==> src/rtl/demux_pkg.sv <==
// Shared definitions for the 1-to-4 demultiplexer: select encodings,
// channel geometry and the default transfer-counter width.
package demux_pkg;

    localparam int NUM_CH    = 4;
    localparam int DATA_W    = 4;
    localparam int CNT_W_DEF = 8;

    typedef enum logic [1:0] {
        SEL_A = 2'b00,
        SEL_B = 2'b01,
        SEL_C = 2'b10,
        SEL_D = 2'b11
    } sel_e;

    // One-hot decode of a destination select.
    function automatic logic [NUM_CH-1:0] sel_dec(input logic [1:0] sel);
        logic [NUM_CH-1:0] r;
        r      = '0;
        r[sel] = 1'b1;
        return r;
    endfunction

endpackage

==> src/rtl/demux_out_slot.sv <==
// Single-entry output holding slot: data register plus valid flag.
// A load in the same cycle as a drain wins, so a slot can take one word per
// cycle. With DEMUX_CNT_EN defined the slot also counts completed transfers.
module demux_out_slot
    import demux_pkg::*;
#(
    parameter int DATA_W_P = DATA_W
`ifdef DEMUX_CNT_EN
    ,parameter int CNT_W   = CNT_W_DEF
`endif
) (
    input  logic                clk,
    input  logic                rst,
    input  logic                load,
    input  logic [DATA_W_P-1:0] load_data,
    input  logic                out_ready,
    output logic [DATA_W_P-1:0] out_data,
    output logic                out_valid
`ifdef DEMUX_CNT_EN
    ,input  logic               cnt_clr
    ,output logic [CNT_W-1:0]   cnt
`endif
);

    logic drain;

    assign drain = out_valid & out_ready;

    // Slot state: load has priority over drain; data is kept after a drain.
    always_ff @(posedge clk or posedge rst) begin
        if (rst) begin
            out_valid <= 1'b0;
            out_data  <= '0;
        end else if (load) begin
            out_valid <= 1'b1;
            out_data  <= load_data;
        end else if (drain) begin
            out_valid <= 1'b0;
        end
    end

`ifdef DEMUX_CNT_EN
    // Transfer counter: clear beats increment, natural wrap at 2^CNT_W.
    always_ff @(posedge clk or posedge rst) begin
        if (rst) begin
            cnt <= '0;
        end else if (cnt_clr) begin
            cnt <= '0;
        end else if (drain) begin
            cnt <= cnt + 1'b1;
        end
    end
`endif

endmodule

==> src/rtl/demux_4bit_1to4.sv <==
// 1-to-4 demultiplexer with a one-word holding slot per channel and
// per-channel valid/ready handshakes. A stalled channel only back-pressures
// words addressed to it.
// Optional feature: define DEMUX_CNT_EN to add per-channel transfer counters
// (cnt_a..cnt_d) and their synchronous clear (cnt_clr).
module demux_4bit_1to4
    import demux_pkg::*;
#(
    parameter int CNT_W = CNT_W_DEF
) (
    input  logic              clk,
    input  logic              rst,
    input  logic [DATA_W-1:0] in_data,
    input  logic [1:0]        in_sel,
    input  logic              in_valid,
    output logic              in_ready,
    output logic [DATA_W-1:0] out_data_a,
    output logic [DATA_W-1:0] out_data_b,
    output logic [DATA_W-1:0] out_data_c,
    output logic [DATA_W-1:0] out_data_d,
    output logic [NUM_CH-1:0] out_valid,
    input  logic [NUM_CH-1:0] out_ready
`ifdef DEMUX_CNT_EN
    ,input  logic             cnt_clr
    ,output logic [CNT_W-1:0] cnt_a
    ,output logic [CNT_W-1:0] cnt_b
    ,output logic [CNT_W-1:0] cnt_c
    ,output logic [CNT_W-1:0] cnt_d
`endif
);

    if (CNT_W < 1) begin : g_bad_cnt_w
        $error("CNT_W must be at least 1");
    end

    logic [NUM_CH-1:0]             load;
    logic [NUM_CH-1:0][DATA_W-1:0] slot_data;
`ifdef DEMUX_CNT_EN
    logic [NUM_CH-1:0][CNT_W-1:0]  slot_cnt;
`endif

    // Accept when the addressed slot is empty or emptying this cycle.
    always_comb begin
        in_ready = ~out_valid[in_sel] | out_ready[in_sel];
        load     = sel_dec(in_sel) & {NUM_CH{in_valid & in_ready}};
    end

    for (genvar i = 0; i < NUM_CH; i++) begin : g_slot
        demux_out_slot #(
            .DATA_W_P (DATA_W)
`ifdef DEMUX_CNT_EN
            ,.CNT_W   (CNT_W)
`endif
        ) u_slot (
            .clk       (clk),
            .rst       (rst),
            .load      (load[i]),
            .load_data (in_data),
            .out_ready (out_ready[i]),
            .out_data  (slot_data[i]),
            .out_valid (out_valid[i])
`ifdef DEMUX_CNT_EN
            ,.cnt_clr  (cnt_clr)
            ,.cnt      (slot_cnt[i])
`endif
        );
    end

    assign out_data_a = slot_data[SEL_A];
    assign out_data_b = slot_data[SEL_B];
    assign out_data_c = slot_data[SEL_C];
    assign out_data_d = slot_data[SEL_D];

`ifdef DEMUX_CNT_EN
    assign cnt_a = slot_cnt[SEL_A];
    assign cnt_b = slot_cnt[SEL_B];
    assign cnt_c = slot_cnt[SEL_C];
    assign cnt_d = slot_cnt[SEL_D];
`endif

endmodule
==> config.mk <==
export PLATFORM = ihp-sg13g2
export DESIGN_NAME = demux_4bit_1to4
export DESIGN_NICKNAME = d
export VERILOG_FILES = /design/src/rtl/demux_pkg.sv /design/src/rtl/demux_out_slot.sv /design/src/rtl/demux_4bit_1to4.sv
export SDC_FILE = /design/constraint.sdc
export NUM_CORES = 1
export LEC_CHECK = 0
export ABC_AREA = 1
export BUFFER_PORTS_ARGS = -buffer_cell sg13g2_buf_2
export CAP_MARGIN = 40
export CORE_AREA = 18 18 82 85
export CTS_CLUSTER_SIZE = 7
export DETAILED_ROUTE_END_ITERATION = 7
export DIE_AREA = 0 0 100 103
export GPL_TIMING_DRIVEN = 0
export PLACE_DENSITY = 0.81
export SYNTH_ARGS = -nofsm -noshare
export SYNTH_HDL_FRONTEND = slang
export SYNTH_SLANG_ARGS = --single-unit
export TNS_END_PERCENT = 10
==> constraint.sdc <==
create_clock -name clk -period 0.8 [get_ports clk]
set_input_delay 0.12 -clock clk [delete_from_list [all_inputs] [get_ports clk]]
set_output_delay 0.12 -clock clk [all_outputs]
set_load 0.02 [all_outputs]
==> run summary, run 1 <==
WP data arrival - 0.96 ns
die footprint - 10300 sq um
clock period minus worst slack - 1.084 ns
critical path class - reg2out
Seq pwr share - 64.1%
status - finished, violations left
syn nets - 126
ranking of synthesized cells by area - dfrbpq_1 (55%), nand2_1 (15%), nand4_1 (9.8%)
post-synthesis cell count - 113
CORE AREA - 4072 sq um
Routed Wire Length - 4.131 mm
CTS tree - built
Cell Rows - 17
area leader, netlist - dfrbpq_1
final hold violation count - 0
proportion of layout cells with a drive suffix above 1 - 40.96%
clk sinks - 20
die height - 103 um
critical path capture point type - output pin
TritonCTS Buffers - 5
CTS max path bufs - 2
f_max - 0.9229 GHz
first-pass GRT wire length - 6.256 mm
RSZ-0062 raised after global routing - true
Max-slew headroom - 90.27%
FF+latch count, synth - 20
max-slew violation count - 0
initial core utilization - 43.58%
Hold Path Class - in2reg
antenna cells - 0
Detail Route Antenna Nets - 0
max_cap viols - 0
mapped cell area - 1774 sq um
Initial DRC Count - 121
Pleak - 116.4 nW
vias - 969
vias in the first global route - 1004
VDD IR max - 5.756 mV
dpl hpwl - 3.079 mm
syn avg cell area - 15.70 sq um
worst-skew pair later-pin latency - 0.20 ns
power share of the clock group - 13.0%
violated checks - setup timing
CTS clk-pin slew, worst paths - 0.05 ns
drt wl/cell - 24.89 um
CP max-delay cell - dfrbpq_2
crit path cell chain - nor2b_1 -> nor2_2 -> nand2_2 -> nand2_2 -> buf_8 -> buf_16 -> buf_16 -> buf_8
top-level I/O count - 34
worst setup margin - -0.2836 ns
Yosys top cell area share - 55.21%
Setup TNS - -3.733 ns
Final period util - 135.4%
DRC - 0
H-tree depth - 2
Via density - 5.837
Root Buffer Master - buf_2
Worst EP required - 0.68 ns
switching share of power - 22.72%
Area Growth Syn to Fin - 37.22%
Total Routing Usage GR - 5.718%
GPL Wtd Cong - 0.4891
Net count, final - 181
First-pass DRT Iterations - 4
initial antenna violation count - 0
# Taps - 0
Worst Clk Skew - 0.008707 ns
Die W - 100 um
IO Port Bufs - 33
sequential area share after synthesis - 55.21%
grt ovf - 0
largest net degree at the start of global routing - 9
Crit path largest cell delay - 0.20 ns
pwr dens - 1046 nW/um^2
post-synth cell types - 15
Logic pwr share - 22.9%
Synth Warn # - 1
CP startpoint kind - register
critical path peak fanout - 7
final setup fails - 21
Worst Tran Pin Value - 0.2439 ns
internal power - 1.968 mW
utilization after layout - 59.80%
NetSw - 0.5787 mW
max-fanout violation count - 0
[cells in the final DEF, fill, tap and decap left out]
master	instances
buf_2	39
nand2_2	4
inv_4	2
dfrbpq_2	4
nor3_2	1
nor2_2	6
buf_8	4
inv_2	3
buf_16	3
o21ai_1	4
buf_1	13
dfrbpq_1	16
inv_1	5
nand3_1	7
nand4_1	16
buf_4	2
nor2b_1	1
nand2_1	36
[stage by stage]
stage | cell area [sq um] | setup slack, ns | total power, mW | cells | hold WS, ns
detailed placement | 2126 | -0.5732 | 2.141 | 153 | 0.2683
floorplan | 1776 | -0.02428 | 1.908 | 113 | 0.1938
global placement | 2076 | -0.2444 | 2.115 | 146 | 0.2666
finish | 2435 | -0.2836 | 2.547 | 166 | 0.06688
CTS | 2313 | -0.2700 | 2.506 | 165 | 0.05932
global route | 2435 | -0.3701 | 2.658 | 166 | 0.05146
[area by class of cell]
class	count	area, sq um
buffer	8	116.1
clock buffer	5	45.36
fill	235	1637
inverter	10	70.76
multi-input combinational	75	669.5
sequential	20	987.0
timing repair buffer	48	546.1
[sequential cells by signal (all words and copies together), names as in the netlist]
name and cells:
g_slot.u_slot.out_data 16, g_slot.u_slot.out_valid 4
[Yosys cell counts, drive strengths merged]
cell,n
nand4,16
dfrbpq,20
nor2b,1
inv,10
nor3,1
buf,8
nand3,7
nand2,40
o21ai,4
nor2,6
[kinds of logic (layout without fill, tap and decap cells)]
| kind of cell | Yosys count | in the layout | share of synthesized area (%) |
|---|---|---|---|
| AO/OA/AOI/OAI | 4 | 4 | 2.045 |
| buffers and inverters | 18 | 71 | 8.487 |
| flip-flops | 20 | 20 | 55.21 |
| AND/OR/NAND/NOR | 71 | 71 | 34.25 |
[critical path: cells and delay by family (launching register included)]
kind	cells	cell delay [ns]
flip-flops	1	0.20
buffers and inverters	4	0.30
AND/OR/NAND/NOR	4	0.26
[power by group through the flow]
stage	sequential [mW]	combinational (mW)	clock (mW)
floorplan	1.73	0.177	0
global placement	1.64	0.474	0
detailed placement	1.65	0.494	0
CTS	1.63	0.544	0.333
global route	1.65	0.636	0.376
finish	1.63	0.584	0.331
[routing by layer]
layer   track usage [%]  vias up  wire, um
Metal2            14.51      443      2223
Metal4          0.04606        0       192
Metal3            8.840       34      1714
Metal5                0        -         0
Metal1                -      492         -
[final timing paths]
check / start / end / slack, ns / cells past startpoint
min in group asynchronous: rst / g_slot[3].u_slot.out_valid / 0.32 / 3
hold reg to reg: g_slot[0].u_slot.out_data[2] / g_slot[0].u_slot.out_data[2] / 0.29 / 2
max in group asynchronous: rst / g_slot[1].u_slot.out_data[2] / 0.18 / 4
hold / removal: out_ready[3] / g_slot[3].u_slot.out_valid / 0.07 / 2
setup / recovery: g_slot[2].u_slot.out_valid / in_ready / -0.28 / 8
setup reg to reg: g_slot[2].u_slot.out_valid / g_slot[1].u_slot.out_data[1] / -0.26 / 11
[timing repair]
action                     4_1_cts  5_1_grt
gates resized for setup         16       12
setup buffers                    7        3
setup endpoints to repair       21       22
pin swaps                        8        5
hold buffers                     0        0
(Power assumes the default switching activity.)
==> inputs of run 2 (changes only) <==
--- a/config.mk
+++ b/config.mk
@@ -8,12 +8,12 @@
 export ABC_AREA = 1
 export BUFFER_PORTS_ARGS = -buffer_cell sg13g2_buf_2
 export CAP_MARGIN = 40
-export CORE_AREA = 18 18 82 85
+export CORE_AREA = 18 18 96 99
 export CTS_CLUSTER_SIZE = 7
 export DETAILED_ROUTE_END_ITERATION = 7
-export DIE_AREA = 0 0 100 103
+export DIE_AREA = 0 0 114 117
 export GPL_TIMING_DRIVEN = 0
-export PLACE_DENSITY = 0.81
+export PLACE_DENSITY = 0.6
 export SYNTH_ARGS = -nofsm -noshare
 export SYNTH_HDL_FRONTEND = slang
 export SYNTH_SLANG_ARGS = --single-unit
==> run 2 against run 1 <==
Net effect: the run still ends with setup timing unresolved; via count is 0.93% lower; core utilization is 20 points lower; clock skew is 0.0074 ns lower; global-route usage is 1.3 points lower; worst setup slack better by 0.0063 ns; largest cell class unchanged.
==> run summary, run 2 (synthesis results as in run 1) <==
Routed Wire Length - 4.226 mm (was 4.131 mm)
area of the multi-input gates - 680.4 sq um (was 669.5 sq um)
clock period minus worst slack - 1.077 ns (was 1.084 ns)
Max-slew headroom - 90.89% (was 90.27%)
Worst EP required - 0.68 ns (about the same)
TritonCTS Buffers - 5 (unchanged)
RSZ-0062 raised after global routing - true (unchanged)
VDD IR max - 2.426 mV (was 5.756 mV)
f_max - 0.9283 GHz (was 0.9229 GHz)
fillers - 409 (was 235)
antenna cells - 0 (unchanged)
Detail Route Antenna Nets - 0 (unchanged)
final hold violation count - 0 (unchanged)
Worst Clk Skew - 0.001307 ns (was 0.008707 ns)
Worst Tran Pin Value - 0.2283 ns (was 0.2439 ns)
Largest regs - g_slot.u_slot.out_data x16, g_slot.u_slot.out_valid x4 (unchanged)
H-tree depth - 2 (unchanged)
Overall Power - 2.666 mW (was 2.547 mW)
r2r worst-path depth - 10 (was 11)
worst setup margin - -0.2773 ns (was -0.2836 ns)
IO Port Bufs - 33 (unchanged)
largest net degree at the start of global routing - 9 (unchanged)
vias - 960 (was 969)
violated checks - setup timing (unchanged)
worst-skew pair later-pin latency - 0.18 ns (was 0.20 ns)
initial antenna violation count - 0 (unchanged)
HP Start - out_ready[3] (unchanged)
# Taps - 0 (unchanged)
max_cap viols - 0 (unchanged)
DRC - 0 (unchanged)
final setup fails - 21 (unchanged)
Area Growth Syn to Fin - 40.18% (was 37.22%)
initial core utilization - 28.75% (was 43.58%)
Final period util - 134.7% (was 135.4%)
Via density - 5.581 (was 5.837)
max FFs per register - 16 (unchanged)
Worst Hold End - g_slot[3].u_slot.out_valid (unchanged)
Hold Path Class - in2reg (unchanged)
drt wl/cell - 24.57 um (was 24.89 um)
Min-Delay Path Depth - 2 (unchanged)
proportion of layout cells with a drive suffix above 1 - 40.12% (was 40.96%)
critical path capture point type - output pin (unchanged)
pre-CTS WS - -0.5882 ns (was -0.5732 ns)
Net count, final - 187 (was 181)
Critical R2R Capture - g_slot[1].u_slot.out_data[0] (was g_slot[1].u_slot.out_data[1])
grt ovf - 0 (unchanged)
Total Routing Usage GR - 4.453% (was 5.718%)
die height - 117 um (was 103 um)
max-fanout violation count - 0 (unchanged)
critical path peak fanout - 5 (was 7)
most frequent cells in the layout - nand2_1 (34), buf_2 (34), buf_1 (21) (was buf_2 (39), nand2_1 (36), nand4_1 (16), dfrbpq_1 (16), buf_1 (13))
first-pass GRT wire length - 6.523 mm (was 6.256 mm)
WP data arrival - 0.96 ns (about the same)
Pleak - 241.6 nW (was 116.4 nW)
max-slew violation count - 0 (unchanged)
register area - 987.0 sq um (unchanged)
First-pass DRT Iterations - 4 (unchanged)
CORE AREA - 6173 sq um (was 4072 sq um)
GPL Wtd Cong - 0.4532 (was 0.4891)
clk sinks - 20 (unchanged)
Die W - 114 um (was 100 um)
Initial DRC Count - 86 (was 121)
dpl hpwl - 3.273 mm (was 3.079 mm)
CP startpoint kind - register (unchanged)
top-level I/O count - 34 (unchanged)
CTS max path bufs - 2 (unchanged)
status - finished, violations left (unchanged)
critical path class - reg2out (unchanged)
worst reg2reg setup slack - -0.22 ns (was -0.26 ns)
RR Startpoint - g_slot[2].u_slot.out_valid (unchanged)
CTS tree - built (unchanged)
vias in the first global route - 1017 (was 1004)
Root Buffer Master - buf_4 (was buf_2)
pwr dens - 1072 nW/um^2 (was 1046 nW/um^2)
Top reg by flops - g_slot.u_slot.out_data (unchanged)
die footprint - 13340 sq um (was 10300 sq um)
Cell Rows - 21 (was 17)
CTS clk-pin slew, worst paths - 0.04 ns (was 0.05 ns)
[run 2: cell type report]
| cell class | instances | share of cell area [%] |
|---|---|---|
| Sequential cell | 20 | 39.68 |
| Inverter | 10 | 2.991 |
| Multi-Input combinational cell | 75 | 27.35 |
| Buffer | 8 | 4.595 |
| Clock buffer | 5 | 2.918 |
| Timing Repair Buffer | 54 | 22.47 |
[run 2: worst max-delay path, cell delays in order (launching register included)]
cell,delay (ns)
dfrbpq_2,0.20
inv_4,0.03
nor3_2,0.09
nor2_2,0.05
nand2_2,0.04
nand2_2,0.06
buf_8,0.09
buf_16,0.07
buf_16,0.07
buf_16,0.07
[run 2: per-layer routing]
metal	wire (um)	vias to the layer above	GRT usage (%)	part of all wire [%]
Metal3	1784	23	6.724	42
Metal5	0	-	0	0
Metal2	2244	429	11.40	53
Metal4	197	0	0.1386	4.7
Metal1	-	508	-	-
[run 2: per-stage QoR]
step	TNS, ns	instance area [sq um]	hold WS, ns	util, %	instances
2_1_floorplan	-0.1948	1776	0.1938	-	113
3_3_place_gp	-5.245	2076	0.2694	33.63	146
3_5_place_dp	-9.076	2126	0.2694	34.45	153
4_1_cts	-4.848	2422	0.07082	39.24	171
5_1_grt	-5.124	2488	0.06893	40.30	172
6_report	-3.522	2488	0.07863	40.30	172
[run 2: what timing repair did]
action	CTS	global route
cloned	0	0
setup endpoints to repair	21	21
pin swaps	10	11
setup buffers	13	3
hold buffers	0	0
resized for setup	15	15
[run 2: worst max path at each step]
stage,from,endpoint,cells after the start
floorplan,g_slot[2].u_slot.out_valid,g_slot[0].u_slot.out_data[0],8
detailed placement,in_sel[1],g_slot[1].u_slot.out_data[0],13
CTS,g_slot[0].u_slot.out_valid,in_ready,9
global route,g_slot[0].u_slot.out_valid,in_ready,9
finish,g_slot[0].u_slot.out_valid,in_ready,9
global placement,in_sel[0],g_slot[0].u_slot.out_data[1],10
[run 2: where the power goes]
part | switching [mW] | internal [mW] | total (mW)
Combinational | 0.314 | 0.267 | 0.582
Sequential | 0.0615 | 1.58 | 1.64
Clock | 0.211 | 0.229 | 0.441
